### config.mk
export PLATFORM = ihp-sg13g2
export DESIGN_NAME = demux4_tdm
export DESIGN_NICKNAME = d
export VERILOG_FILES = /design/src/rtl/demux4_tdm_pkg.sv /design/src/rtl/demux4_tdm_slotcnt.sv /design/src/rtl/demux4_tdm.sv
export SDC_FILE = /design/constraint.sdc
export NUM_CORES = 1
export LEC_CHECK = 0
export BUFFER_PORTS_ARGS = -buffer_cell sg13g2_buf_2
export CORE_AREA = 18 18 81 84
export DETAILED_ROUTE_END_ITERATION = 8
export DIE_AREA = 0 0 99 102
export PLACE_DENSITY_LB_ADDON = 0.12
export SYNTH_ARGS = -nofsm -noshare
export SYNTH_HDL_FRONTEND = slang
export SYNTH_HIERARCHICAL = 1
export SYNTH_SLANG_ARGS = --single-unit
### constraint.sdc
create_clock -name CK -period 1.5 [get_ports CK]
set_input_delay 0.15 -clock CK [delete_from_list [all_inputs] [get_ports CK]]
set_output_delay 0.15 -clock CK [all_outputs]
set_load 0.02 [all_outputs]
### src/rtl/demux4_tdm_pkg.sv
// Shared types and constants for the 4-lane TDM demultiplexer.
package demux4_tdm_pkg;

  typedef logic [1:0] slot_t;

  localparam int unsigned LANE_NUM  = 4;
  localparam slot_t       SLOT_LAST = 2'd3;

endpackage

### src/rtl/demux4_tdm_slotcnt.sv
// 2-bit slot counter with synchronous start-of-frame realign; flags frame completion
// and start-of-frame arriving mid-frame.
module demux4_tdm_slotcnt
  import demux4_tdm_pkg::*;
(
  input  logic  clk_i,
  input  logic  rst_ni,
  input  logic  dv_i,
  input  logic  sof_i,
  output slot_t slot_o,
  output logic  done_o,
  output logic  misalign_o
);

  slot_t slot_q, slot_d;

  // A valid start-of-frame sample occupies lane 0, so the counter lands on lane 1.
  always_comb begin
    slot_d = slot_q;
    if (sof_i) begin
      slot_d = dv_i ? slot_t'(1) : slot_t'(0);
    end else if (dv_i) begin
      slot_d = slot_q + slot_t'(1);
    end
  end

  always_ff @(posedge clk_i or negedge rst_ni) begin
    if (!rst_ni) begin
      slot_q <= '0;
    end else begin
      slot_q <= slot_d;
    end
  end

  assign slot_o     = slot_q;
  assign done_o     = dv_i & ~sof_i & (slot_q == SLOT_LAST);
  assign misalign_o = sof_i & (slot_q != slot_t'(0));

endmodule

### src/rtl/demux4_tdm.sv
// 1:4 time-division demultiplexer: stages lanes 0..2, publishes a full frame with the
// lane-3 sample. Define DEMUX4_TDM_ERR_EN to add the ERR misaligned-SOF strobe.
module demux4_tdm
  import demux4_tdm_pkg::*;
#(
  parameter int unsigned WIDTH = 1
) (
  input  logic             CK,
  input  logic             RSTN,
  input  logic [WIDTH-1:0] D,
  input  logic             DV,
  input  logic             SOF,
  output logic [WIDTH-1:0] Z0,
  output logic [WIDTH-1:0] Z1,
  output logic [WIDTH-1:0] Z2,
  output logic [WIDTH-1:0] Z3,
  output logic             ZV,
`ifdef DEMUX4_TDM_ERR_EN
  output logic             ERR,
`endif
  output logic [1:0]       SLOT
);

  slot_t slot;
  slot_t lane;
  logic  done;
  logic  misalign;

  logic [WIDTH-1:0] stg_q [LANE_NUM-1];
  logic [WIDTH-1:0] stg_d [LANE_NUM-1];
  logic [WIDTH-1:0] z_q   [LANE_NUM];
  logic [WIDTH-1:0] z_d   [LANE_NUM];
  logic             zv_q, zv_d;

  demux4_tdm_slotcnt u_slotcnt (
    .clk_i      (CK),
    .rst_ni     (RSTN),
    .dv_i       (DV),
    .sof_i      (SOF),
    .slot_o     (slot),
    .done_o     (done),
    .misalign_o (misalign)
  );

  assign lane = SOF ? slot_t'(0) : slot;

  // Lane 3 is never staged: its sample goes straight to Z3 on the completing edge.
  always_comb begin
    stg_d = stg_q;
    z_d   = z_q;
    zv_d  = done;
    if (DV && (lane != SLOT_LAST)) begin
      stg_d[lane] = D;
    end
    if (done) begin
      for (int i = 0; i < int'(LANE_NUM) - 1; i++) begin
        z_d[i] = stg_q[i];
      end
      z_d[LANE_NUM-1] = D;
    end
  end

  always_ff @(posedge CK or negedge RSTN) begin
    if (!RSTN) begin
      for (int i = 0; i < int'(LANE_NUM) - 1; i++) begin
        stg_q[i] <= '0;
      end
      for (int i = 0; i < int'(LANE_NUM); i++) begin
        z_q[i] <= '0;
      end
      zv_q <= 1'b0;
    end else begin
      stg_q <= stg_d;
      z_q   <= z_d;
      zv_q  <= zv_d;
    end
  end

`ifdef DEMUX4_TDM_ERR_EN
  logic err_q;

  always_ff @(posedge CK or negedge RSTN) begin
    if (!RSTN) begin
      err_q <= 1'b0;
    end else begin
      err_q <= misalign;
    end
  end

  assign ERR = err_q;
`else
  logic unused_misalign;
  assign unused_misalign = misalign;
`endif

  assign Z0   = z_q[0];
  assign Z1   = z_q[1];
  assign Z2   = z_q[2];
  assign Z3   = z_q[3];
  assign ZV   = zv_q;
  assign SLOT = slot;

endmodule

### ihp-sg13g2_excerpts/config.mk
# Excerpt of ihp-sg13g2/config.mk
# The design's config.mk overrides what is set with ?=.
export DONT_USE_CELLS += \
sg13g2_lgcp_1 \
sg13g2_sighold \
sg13g2_slgcp_1 \
sg13g2_dfrbp_2
export IO_PLACER_V ?= Metal2
export IO_PLACER_H ?= Metal3
export CORE_MARGIN ?= 17.5
export PLACE_DENSITY ?= 0.65
export MIN_ROUTING_LAYER    ?= Metal2
export MAX_ROUTING_LAYER    ?= Metal5
### ihp-sg13g2_excerpts/tech.lef
# Excerpt of ihp-sg13g2/lef/sg13g2_tech.lef
LAYER Metal2
  TYPE ROUTING ;
  DIRECTION VERTICAL ;
  PITCH 0.48 ;
  WIDTH 0.20 ;
END Metal2
LAYER Metal3
  TYPE ROUTING ;
  DIRECTION HORIZONTAL ;
  PITCH 0.42 ;
  WIDTH 0.20 ;
END Metal3
LAYER Metal4
  TYPE ROUTING ;
  DIRECTION VERTICAL ;
  PITCH 0.48 ;
  WIDTH 0.20 ;
END Metal4
LAYER Metal5
  TYPE ROUTING ;
  DIRECTION HORIZONTAL ;
  PITCH 0.42 ;
  WIDTH 0.20 ;
END Metal5
# Excerpt of ihp-sg13g2/lef/sg13g2_stdcell.lef
SITE CoreSite
  CLASS CORE ;
  SIZE 0.48 BY 3.78 ;
END CoreSite
### ihp-sg13g2_excerpts/setRC.tcl
# Excerpt of ihp-sg13g2/setRC.tcl
# Resistance in kohm and capacitance in pF, per um of wire. Final timing uses extracted values instead.
set_layer_rc -layer Metal2 -resistance 2.53519E-03 -capacitance 1.69121E-04
set_layer_rc -layer Metal3 -resistance 1.54329E-03 -capacitance 1.82832E-04
set_layer_rc -layer Metal4 -resistance 6.31424E-04 -capacitance 1.66454E-04
set_layer_rc -layer Metal5 -resistance 6.84051E-04 -capacitance 8.57431E-05
set_wire_rc -signal -resistance 2.07259E-03 -capacitance 1.73072E-04
set_wire_rc -clock -resistance 2.48603E-03 -capacitance 1.44812E-04
### ihp-sg13g2_excerpts/cells.lib
/* An excerpt, not the whole library; the values are those that the flow read. Cells: for some kinds
   of gate, the type with the most instances after synthesis of run 1. It also covers part of the
   worst setup path after synthesis of run 1. Delay tables are given for some arcs of that path, cut
   to the rows and columns near its slews and loads. Where several tables fit an arc's edges, the
   slowest sets its delay; tables that set no delay on this path are left out. The other tables are
   samples, cut to their first index points. Other cells, attributes and tables are omitted. */
/* ihp-sg13g2/lib/sg13g2_stdcell_typ_1p20V_25C.lib */
library (sg13g2_stdcell_typ_1p20V_25C) {
  delay_model : table_lookup;
  capacitive_load_unit (1,pf);
  leakage_power_unit : "1pW";
  time_unit : "1ns";
  voltage_unit : "1V";
  nom_temperature : 25;
  nom_voltage : 1.2;
  operating_conditions (sg13g2_stdcell_typ_1p20V_25C) {
    process : 1;
    temperature : 25;
    voltage : 1.2;
  }
  power_lut_template (POWER_7x7ds1) {
    variable_1 : input_transition_time;
    variable_2 : total_output_net_capacitance;
  }
  lu_table_template (TIMING_DELAY_7x7ds1) {
    variable_1 : input_net_transition;
    variable_2 : total_output_net_capacitance;
  }
  power_lut_template (passive_POWER_7x1ds1) {
    variable_1 : input_transition_time;
  }
  cell (sg13g2_dfrbpq_1) {
    area : 48.9888;
    cell_leakage_power : 510.516;
    pin (Q) {
      direction : "output";
      function : "IQ";
      timing () {
        related_pin : "CLK";
        timing_sense : non_unate;
        timing_type : rising_edge;
        cell_rise (TIMING_DELAY_7x7ds1) {
          index_1 ("0.0186, 0.0966");
          index_2 ("0.039, 0.0648");
          values ( \
            "0.264872, 0.336742", \
            "0.303134, 0.374646" \
          );
        }
      }
    }
    pin (CLK) {
      direction : "input";
      capacitance : 0.00276968;
      rise_capacitance : 0.00296935;
      fall_capacitance : 0.00253673;
      internal_power () {
        rise_power (passive_POWER_7x1ds1) {
          index_1 ("0.0186, 0.0966, 0.174");
          values ( \
            "0.0110468, 0.0106605, 0.0106869" \
          );
        }
      }
    }
    pin (D) {
      direction : "input";
      capacitance : 0.00141962;
      rise_capacitance : 0.00140953;
      fall_capacitance : 0.00142972;
    }
    pin (RESET_B) {
      direction : "input";
      capacitance : 0.00508666;
      rise_capacitance : 0.00509659;
      fall_capacitance : 0.00507838;
    }
    ff (IQ,IQN) {
      clear : "RESET_B'";
      clocked_on : "CLK";
      next_state : "D";
    }
  }
  cell (sg13g2_mux2_1) {
    area : 18.144;
    cell_leakage_power : 246.339;
    pin (X) {
      direction : "output";
      function : "(!S*A0)+(S*A1)";
      timing () {
        related_pin : "S";
        timing_sense : negative_unate;
        timing_type : combinational;
        when : "(A0 * !A1)";
        cell_fall (TIMING_DELAY_7x7ds1) {
          index_1 ("0.0966, 0.174, 0.3294");
          index_2 ("0.001, 0.0234");
          values ( \
            "0.171992, 0.237997", \
            "0.193266, 0.259153", \
            "0.223782, 0.289763" \
          );
        }
      }
      internal_power () {
        related_pin : "S";
        rise_power (POWER_7x7ds1) {
          index_1 ("0.0186, 0.0966");
          index_2 ("0.001, 0.0234");
          values ( \
            "0.00907677, 0.00945737", \
            "0.00898543, 0.00934673" \
          );
        }
      }
    }
    pin (A0) {
      direction : "input";
      capacitance : 0.00278055;
      rise_capacitance : 0.00282301;
      fall_capacitance : 0.00273808;
    }
    pin (A1) {
      direction : "input";
      capacitance : 0.00288461;
      rise_capacitance : 0.0029269;
      fall_capacitance : 0.00284232;
    }
    pin (S) {
      direction : "input";
      capacitance : 0.00505031;
      rise_capacitance : 0.00509659;
      fall_capacitance : 0.00500403;
    }
  }
  cell (sg13g2_nand2b_2) {
    area : 14.5152;
    pin (Y) {
      direction : "output";
      function : "!(!A_N*B)";
      timing () {
        related_pin : "B";
        timing_sense : negative_unate;
        timing_type : combinational;
        cell_fall (TIMING_DELAY_7x7ds1) {
          index_1 ("0.174, 0.3294, 0.6408");
          index_2 ("0.001, 0.0468, 0.078");
          values ( \
            "0.0602434, 0.206255, 0.277839", \
            "0.0761152, 0.262702, 0.346226", \
            "0.099079, 0.347005, 0.453088" \
          );
        }
      }
    }
    pin (A_N) {
      direction : "input";
      capacitance : 0.00219968;
      rise_capacitance : 0.00223209;
      fall_capacitance : 0.00216728;
    }
    pin (B) {
      direction : "input";
      capacitance : 0.00561566;
      rise_capacitance : 0.00570838;
      fall_capacitance : 0.00552294;
    }
  }
  cell (sg13g2_nand3b_1) {
    area : 12.7008;
    cell_leakage_power : 134.524;
    pin (Y) {
      direction : "output";
      function : "!(!A_N*B*C)";
    }
    pin (A_N) {
      direction : "input";
      capacitance : 0.00222256;
      rise_capacitance : 0.00225252;
      fall_capacitance : 0.00219259;
    }
    pin (B) {
      direction : "input";
      capacitance : 0.00297309;
      rise_capacitance : 0.00307879;
      fall_capacitance : 0.00286738;
    }
    pin (C) {
      direction : "input";
      capacitance : 0.00298984;
      rise_capacitance : 0.00311115;
      fall_capacitance : 0.00286853;
    }
  }
  cell (sg13g2_nor2_1) {
    area : 7.2576;
    cell_leakage_power : 82.9235;
    pin (Y) {
      direction : "output";
      function : "!(A+B)";
      timing () {
        related_pin : "A";
        timing_sense : negative_unate;
        timing_type : combinational;
        cell_rise (TIMING_DELAY_7x7ds1) {
          index_1 ("0.0186, 0.0966");
          index_2 ("0.001, 0.0234, 0.039");
          values ( \
            "0.0419479, 0.172917, 0.262696", \
            "0.0656106, 0.20404, 0.294121" \
          );
        }
      }
    }
    pin (A) {
      direction : "input";
      capacitance : 0.00304068;
      rise_capacitance : 0.00301218;
      fall_capacitance : 0.00306918;
    }
    pin (B) {
      direction : "input";
      capacitance : 0.00291906;
      rise_capacitance : 0.00299277;
      fall_capacitance : 0.00284534;
    }
  }
  cell (sg13g2_o21ai_1) {
    area : 9.072;
    cell_leakage_power : 126.64;
    pin (Y) {
      direction : "output";
      function : "!((A1+A2)*B1)";
    }
    pin (A1) {
      direction : "input";
      capacitance : 0.00337155;
      rise_capacitance : 0.00346418;
      fall_capacitance : 0.00327892;
    }
    pin (A2) {
      direction : "input";
      capacitance : 0.0033406;
      rise_capacitance : 0.00352754;
      fall_capacitance : 0.00315366;
    }
    pin (B1) {
      direction : "input";
      capacitance : 0.00320963;
      rise_capacitance : 0.00329962;
      fall_capacitance : 0.00311964;
    }
  }
}
Use of the excerpt's cells after synthesis of run 1
- instances and area (cell type ; number ; area of all instances (um^2)):
    dfrbpq_1 ; 10 ; 489.9
    mux2_1 ; 8 ; 145.2
    nor2_1 ; 3 ; 21.8
    nand3b_1 ; 2 ; 25.4
    o21ai_1 ; 2 ; 18.1
    nand2b_2 ; 1 ; 14.5
    types not in the excerpt (6) ; 6 ; 59.9
    all cells ; 32 ; 774.7

Cell delays on the worst setup path before layout of run 1
No wires, ideal clock.
- path type: register -> register
- clock arrival at the launching flip-flop: 0.0000 ns
- arcs (cell type ; arc ; transitions ; input transition (ns) ; output load (pF) ; cell delay (ns) ; arrival at the output (ns)):
    dfrbpq_1 ; CLK->Q ; rise->rise ; 0.0000 ; 0.0432 ; 0.2676 ; 0.2676
    nand2b_2 ; B->Y ; rise->fall ; 0.1826 ; 0.0081 ; 0.0842 ; 0.3518
    nor2_1 ; A->Y ; fall->rise ; 0.0634 ; 0.0218 ; 0.1811 ; 0.5329
    mux2_1 ; S->X ; rise->fall ; 0.1958 ; 0.0014 ; 0.1988 ; 0.7317
- arrival time: 0.7317 ns
- data required time: 1.3779 ns
- path slack: 0.6462 ns

==> out/results.tsv, run 1 <==
metric	value	unit
First-pass DRT Iterations	2	
TritonCTS Buffers	3	
Post-Syn Nets	35	
final WL	1185	um
post-cts gate resize count	0	
GRT Util Overall	1.877	%
worst hold path type	input pin to asynchronous set/reset pin	
CP Capture Type	register	
CTS root buffer	buf_2	
Mapped Area	760.2	um^2
largest net degree at the start of global routing	9	
Ys Warns	4	
Worst-Skew Late Latency	0.16	ns
# IOs	12	
RSZ-0062 raised after global routing	false	
H-Tree Depth	1	
Metal2 usage	4.372	%
Leak Pwr	0.1975	uW
startpoint types	register	
Max Fclk	1130	MHz
DRT antenna net count	0	
Die Y	102	um
Detailed Place HPWL	931.4	um
drt first-iter violations	21	
Hold-fix buffers, CTS	0	
vias	252	
Die W	99	um
Metal4 Use GR	0	%
clk sink count	10	
initial core utilization	18.96	%
post-layout minimum cycle time	0.8853	ns
WHS	0.1648	ns
Worst Tran Pin Value	0.2486	ns
Final Skew	0.002315	ns
final setup fails	0	
vias in the first global route	291	
Syn Area/Cell	25.34	um^2
fin crit share	59.02	%
Site Rows	17	
Max VDD drop	2.409	mV
GRT overflow	0	
Pwr Density	798.5	nW/um^2
die area	10100	um^2
Storage cell area	489.9	um^2
initial antenna violation count	0	
Final #Nets	52	
Metal3 usage	3.233	%
CTS tree	built	
area of the multi-input gates	270.3	um^2
maxcap violations	0	
fin util	22.31	%
busiest grt layer	Metal2	
Max FO, Critical Path	6	
Post-CTS Repair Setup Buffers	0	
layout cell share with drive strength beyond 1	37.78	%
residual DRC count	0	
Mapped Cells	30	
WL/cell	26.33	um
final cell count without fillers	45	
global-route wire length before repair	1857	um
deepest clock path buffer count	2	
max-slew violation count	0	
required time worst endpoint	1.55	ns
Setup TNS Final	0	ns
Clock transition at path regs	0.05	ns
I/O Buffers	11	
ANT cells	0	
Vias/cell	5.600	
fillers	284	
outcome	finished clean	
slew margin rel.	90.09	%
area delta synth->final	17.66	%
Core Area	4010	um^2
Crit Path Class	register to register	
pins over their fanout limit	0	
final hold viol count	0	
CP arrival	0.93	ns
dpl cells	42	
# Taps	0	
Final GP Congestion	0.4700	
==> per-layer routing <==
| metal | up-vias | wire length (um) |
|---|---|---|
| Metal5 | - | 0 |
| Metal4 | 0 | 0 |
| Metal3 | 0 | 607 |
| Metal2 | 111 | 577 |
| Metal1 | 141 | - |
==> layout make-up <==
class	count	area share, %
clock buffer	3	3.043
multi-input combinational	20	30.22
sequential	10	54.77
timing repair buffer	12	11.97
==> worst paths after layout <==
check,end,start,slack [ns],cells past startpoint
hold reg to reg,Z0,stg_q[2],0.32,1
setup reg to reg,Z3,u_slotcnt/slot_o[0],0.61,3
hold / removal,Z1,RSTN,0.16,1
max in group asynchronous,u_slotcnt/slot_o[1],RSTN,1.05,2
min in group CK,u_slotcnt/slot_o[0],DV,0.18,2
setup / recovery,Z3,u_slotcnt/slot_o[0],0.61,3
==> power by group <==
| part | switching, uW | total, uW | internal, uW |
|---|---|---|---|
| combinational | 59.9 | 132 | 72.4 |
| sequential | 30.3 | 491 | 461 |
| clock | 50.7 | 90.6 | 39.7 |
==> placed cells by master (no fill, tap or decap), drive strengths merged <==
cell type,n
nor2b,2
nor2,3
xnor2,1
mux2,8
dfrbpq,10
nand3b,2
o21ai,1
buf,15
nand2b,1
nand2,2
==> through the flow <==
| stage | setup slack, ns | power (uW) | instance area, um^2 |
|---|---|---|---|
| floorplan | 0.6590 | 570.4 | 760.2 |
| global placement | 0.6169 | 634.9 | 867.3 |
| detailed placement | 0.5821 | 633.5 | 867.3 |
| CTS | 0.5989 | 722.4 | 894.5 |
| global route | 0.5355 | 749.0 | 894.5 |
| finish | 0.6147 | 714.2 | 894.5 |
==> state kept, by name, summed over array words and instances, names as in the netlist <==
name	flops
Z3	1
u_slotcnt/slot_o	2
Z2	1
Z1	1
Z0	1
ZV	1
stg_q	3
==> critical path, stage by stage, from the launching register on <==
cell and delay [ns]:
dfrbpq_1 0.26, nand2b_2 0.08, nor2_1 0.22, mux2_1 0.22
(Power assumes the default switching activity.)
==> inputs of run 2 (changes only) <==
==> constraint.sdc (replaced) <==
create_clock -name CK -period 0.8 [get_ports CK]
set_input_delay 0.08 -clock CK [delete_from_list [all_inputs] [get_ports CK]]
set_output_delay 0.08 -clock CK [all_outputs]
set_load 0.02 [all_outputs]
==> out/results.tsv, run 2 (synthesized netlist as in run 1, its figures left out) <==
metric	value	unit	change
CTS root buffer	buf_2		
initial antenna violation count	0		unchanged
commonest cells after routing, fill and taps aside	buf_2 (14), dfrbpq_1 (10), mux2_1 (8)		
vias in the first global route	310		+6.5%
Vias/cell	5.638		+0.68%
WL/cell	26.98	um	+2.5%
area of the multi-input gates	274.0	um^2	+1.3%
H-Tree Depth	1		unchanged
Clock transition at path regs	0.05	ns	about the same
fin crit share	89.84	%	+31 points
fin util	22.76	%	+0.45 points
largest reg by FF count	stg_q		
global-route wire length before repair	1965	um	+5.8%
Max Fclk	1391	MHz	+23%
Leak Pwr	0.1978	uW	+0.15%
Final #Nets	54		+3.8%
Clock power frac	12.6	%	about the same
Hold-fix buffers, CTS	0		unchanged
ANT cells	0		unchanged
Post-CTS Repair Setup Buffers	0		unchanged
Final GP Congestion	0.4707		+0.15%
post-cts gate resize count	0		unchanged
CTS tree	built		
max-slew violation count	0		unchanged
Pwr Density	1476	nW/um^2	+85%
residual DRC count	0		unchanged
GRT Util Overall	1.982	%	+0.10 points
Metal2 usage	4.843	%	+0.47 points
switching share of power	19.91	%	+0.18 points
Max VDD drop	2.408	mV	about the same
Worst-Skew Late Latency	0.16	ns	about the same
layout cell share with drive strength beyond 1	38.30	%	+0.52 points
post-layout minimum cycle time	0.7187	ns	-0.1665 ns
WHS	0.1033	ns	-0.06148 ns
Core Area	4010	um^2	unchanged
final setup fails	0		unchanged
Crit Path Class	register to register		
Metal4 WL post-DR	0	um	unchanged
Metal4 Use GR	0	%	unchanged
pins over their fanout limit	0		unchanged
placed cell areas	885.4	um^2	+2.1%
RSZ-0062 raised after global routing	false		
Max FO, Critical Path	5		-1
most common cell after layout, fill and taps aside	buf_2		
Logic pwr share	19.7	%	+1.2 points
startpoint types	register		
Internal	1079	uW	+88%
die area	10100	um^2	unchanged
Metal3 usage	3.233	%	unchanged
sw power	268.3	uW	+90%
busiest grt layer	Metal2		
deepest clock path buffer count	2		unchanged
final instance area	912.6	um^2	+2.0%
First-pass DRT Iterations	3		+1
CP arrival	0.76	ns	-0.17 ns
Die W	99	um	unchanged
GRT overflow	0		unchanged
Setup TNS Final	0	ns	unchanged
Metal3 Routed Length	598	um	-1.5%
fillers	278		-2.1%
Final Skew	0.0007618	ns	-0.001553 ns
final WL	1268	um	+7.0%
final hold viol count	0		unchanged
Sequential Power Share	67.8	%	-1.0 points
Detailed Place HPWL	1048	um	+12%
CP Capture Type	register		
slew margin rel.	94.95	%	+4.9 points
# Taps	0		unchanged
worst hold path type	input pin to register		
Storage cell area	489.9	um^2	unchanged
Metal2 WL	669	um	+16%
I/O Buffers	11		unchanged
clk sink count	10		unchanged
Site Rows	17		unchanged
# IOs	12		unchanged
total power	1347	uW	+89%
TritonCTS Buffers	3		unchanged
required time worst endpoint	0.85	ns	-0.70 ns
Die Y	102	um	unchanged
maxcap violations	0		unchanged
vias	265		+5.2%
DRT antenna net count	0		unchanged
drt first-iter violations	5		-76%
area delta synth->final	20.05	%	
outcome	finished clean		
max FFs per register	3		unchanged
initial core utilization	18.96	%	unchanged
Worst Tran Pin Value	0.1265	ns	-0.1220 ns
largest net degree at the start of global routing	8		-1
-- run 2: worst max-delay path, stage by stage (launching register included) --
cell and delay, ns:
dfrbpq_1 0.22, nand2b_2 0.07, nor2_2 0.13, mux2_1 0.19
-- run 2: power by group through the flow --
stage                     combinational [uW]  clock, uW  sequential [uW]
final                                    265        170              913
after CTS                                272        181              917
after global placement                   272          0              928
after detailed placement                 271          0              928
after floorplan                         98.2          0              972
after global routing                     285        202              925
-- run 2: final timing paths --
kind                                     startpoint                   to  slack (ns)  depth (start not counted)
max in group asynchronous                      RSTN             stg_q[0]        0.46                          2
worst min-delay path                             DV  u_slotcnt/slot_o[0]        0.10                          2
min in group asynchronous                      RSTN             stg_q[2]        0.15                          1
worst min register to register                   Z3                   Z3        0.32                          1
worst max register to register  u_slotcnt/slot_o[0]                   Z0        0.08                          3
worst max-delay path            u_slotcnt/slot_o[0]                   Z0        0.08                          3
-- run 2: area by class of cell --
type	count	share of cell area, %
clock buffer	3	2.982
timing repair buffer	14	13.32
multi-input combinational	20	30.02
sequential	10	53.68
-- run 2: per-layer routing --
metal   part of all wire, %  vias up
Metal1                    -      145
Metal2                   53      120
Metal3                   47        0
Metal5                    0        -
Metal4                    0        0
-- run 2: stage by stage --
stage	worst slack, ns	cells
after floorplan	0.03111	30
final	0.08128	47
after detailed placement	0.06416	44
after global routing	0.01969	47
after CTS	0.06870	47
after global placement	0.07538	44
==> inputs of run 3 (changes only) <==
--- a/config.mk
+++ b/config.mk
@@ -5,10 +5,11 @@
 export SDC_FILE = /design/constraint.sdc
 export NUM_CORES = 1
 export LEC_CHECK = 0
+export ABC_AREA = 1
 export BUFFER_PORTS_ARGS = -buffer_cell sg13g2_buf_2
-export CORE_AREA = 18 18 81 84
+export CORE_AREA = 20 20 83 86
 export DETAILED_ROUTE_END_ITERATION = 8
-export DIE_AREA = 0 0 99 102
+export DIE_AREA = 0 0 103 106
 export PLACE_DENSITY_LB_ADDON = 0.12
 export SYNTH_ARGS = -nofsm -noshare
 export SYNTH_HDL_FRONTEND = slang
==> out/results.tsv, run 3 <==
metric	value	unit	change
outcome	finished clean		
Cells on Worst Hold Path	3		+1
# Taps	0		unchanged
Worst path top cell family by delay	flip-flops		
residual DRC count	0		unchanged
worst stage delay on the critical path	0.19	ns	-0.03 ns
Worst-Skew Late Latency	0.16	ns	about the same
die area	10920	um^2	+8.1%
Vias/cell	5.200		-7.8%
Max FO, Critical Path	5		unchanged
max FFs per register	3		unchanged
slew margin rel.	94.56	%	-0.39 points
WL/cell	21.47	um	-20%
First-pass DRT Iterations	4		+1
drt first-iter violations	11		+6
Die W	103	um	+4.0%
Storage cell area	493.5	um^2	+0.74%
TritonCTS Buffers	3		unchanged
Leak Pwr	0.1744	uW	-12%
Post-Place Worst Slack	-0.008592	ns	-0.07275 ns
RSZ-0062 raised after global routing	false		
Metal4 WL post-DR	20	um	+20 um
Syn Area/Cell	17.69	um^2	-30%
final setup fails	0		unchanged
final WL	1503	um	+19%
final worst slack	0.06034	ns	-0.02093 ns
total power	1418	uW	+5.2%
required time worst endpoint	0.84	ns	about the same
Site Rows	16		-1
fin crit share	92.46	%	+2.6 points
# IOs	12		unchanged
GRT Util Overall	2.110	%	+0.13 points
Max VDD drop	4.535	mV	+88%
CTS tree	built		
Die Y	106	um	+3.9%
Crit Path Class	register to register		
GRT overflow	0		unchanged
DRT antenna net count	0		unchanged
final hold viol count	0		unchanged
fillers	265		-4.7%
layout cell share with drive strength beyond 1	37.14	%	-1.2 points
Metal2 WL	677	um	+1.2%
vias in the first global route	362		+17%
Final #Nets	76		+41%
H-Tree Depth	1		unchanged
clk sink count	10		unchanged
placed cell areas	997.9	um^2	+13%
initial antenna violation count	0		unchanged
Detailed Place HPWL	1213	um	+16%
commonest cells after routing, fill and taps aside	buf_2 (15), nand2_1 (9), dfrbpq_1 (8)		
Setup TNS Final	0	ns	unchanged
final instance area	1041	um^2	+14%
vias	364		+37%
Max Fclk	1352	MHz	-2.8%
I/O Buffers	11		unchanged
ordered cell list for the critical path	inv_1, nor4_2, buf_2, mux2_1		
CTS root buffer	buf_2		
maxcap violations	0		unchanged
largest net degree at the start of global routing	9		+1
cells on worst reg2reg path	4		+1
pins over their fanout limit	0		unchanged
total stage count of the critical path	4		+1
Worst Tran Pin Value	0.1363	ns	+0.009765 ns
post-layout minimum cycle time	0.7397	ns	+0.02093 ns
area delta synth->final	22.65	%	
Core Area	3774	um^2	-5.9%
worst path bufs/invs	2		+2
WHS	0.1030	ns	-0.0003010 ns
CP max-delay cell	dfrbpq_2		
Mapped Area	849.1	um^2	+12%
Final GP Congestion	0.4931		+4.8%
Ys Warns	4		unchanged
initial core utilization	22.50	%	+3.5 points
Clock transition at path regs	0.06	ns	about the same
Pwr Density	1362	nW/um^2	-7.8%
CP arrival	0.78	ns	+0.02 ns
ANT cells	0		unchanged
deepest clock path buffer count	2		unchanged
Post-Syn Nets	53		+51%
area of the multi-input gates	292.1	um^2	+6.6%
startpoint types	register		
Final Skew	0.006891	ns	+0.006129 ns
Metal3 Routed Length	805	um	+35%
Mapped Cells	48		+60%
worst hold path type	input pin to register		
most common cell after layout, fill and taps aside	buf_2		
max-slew violation count	0		unchanged
global-route wire length before repair	2340	um	+19%
CP Capture Type	register		
largest reg by FF count	stg_q		
==> run 3: metal layers <==
layer	vias up	global-route usage (%)	part of all wire, %
Metal5	-	0	0
Metal4	0	0	1.3
Metal3	6	3.851	54
Metal2	157	4.690	45
Metal1	201	-	-
==> run 3: area by class of cell <==
cell class              count  share of cell area, %
clock buffers               4                  3.310
repair buffers             18                  14.63
multi-input cells          28                  28.05
flip-flops and latches     10                  47.39
inverters                  10                  6.620
==> run 3: final timing paths <==
path | startpoint | to | slack (ns)
max | u_slotcnt/slot_o[1] | Z0 | 0.06
max in group asynchronous | RSTN | Z0 | 0.47
max reg2reg | u_slotcnt/slot_o[1] | Z0 | 0.06
min reg2reg | stg_q[2] | stg_q[2] | 0.30
min | D | stg_q[1] | 0.10
min in group asynchronous | RSTN | stg_q[0] | 0.18
==> run 3: timing repair <==
item / CTS / global route
setup buffers: 1 / 0
endpoints found under the setup margin: 4 / 0
hold buffers: 0 / 0
resized for setup: 0 / 0
==> run 3: power breakdown <==
group	switching [uW]	internal (uW)	total (uW)
combinational	168	134	301
sequential	47.5	880	927
clock	101	88.4	189
total	316	1100	1420
==> run 3: metrics by stage <==
step	util, %	instances
3_3_place_gp	26.44	65
4_1_cts	27.60	70
3_5_place_dp	26.44	65
6_report	27.60	70
5_1_grt	27.60	70
2_1_floorplan	-	48
==> run 3: worst min-delay path, cell delays in order <==
cell,delay [ns]
buf_2,0.08
nand2_1,0.04
o21ai_1,0.04
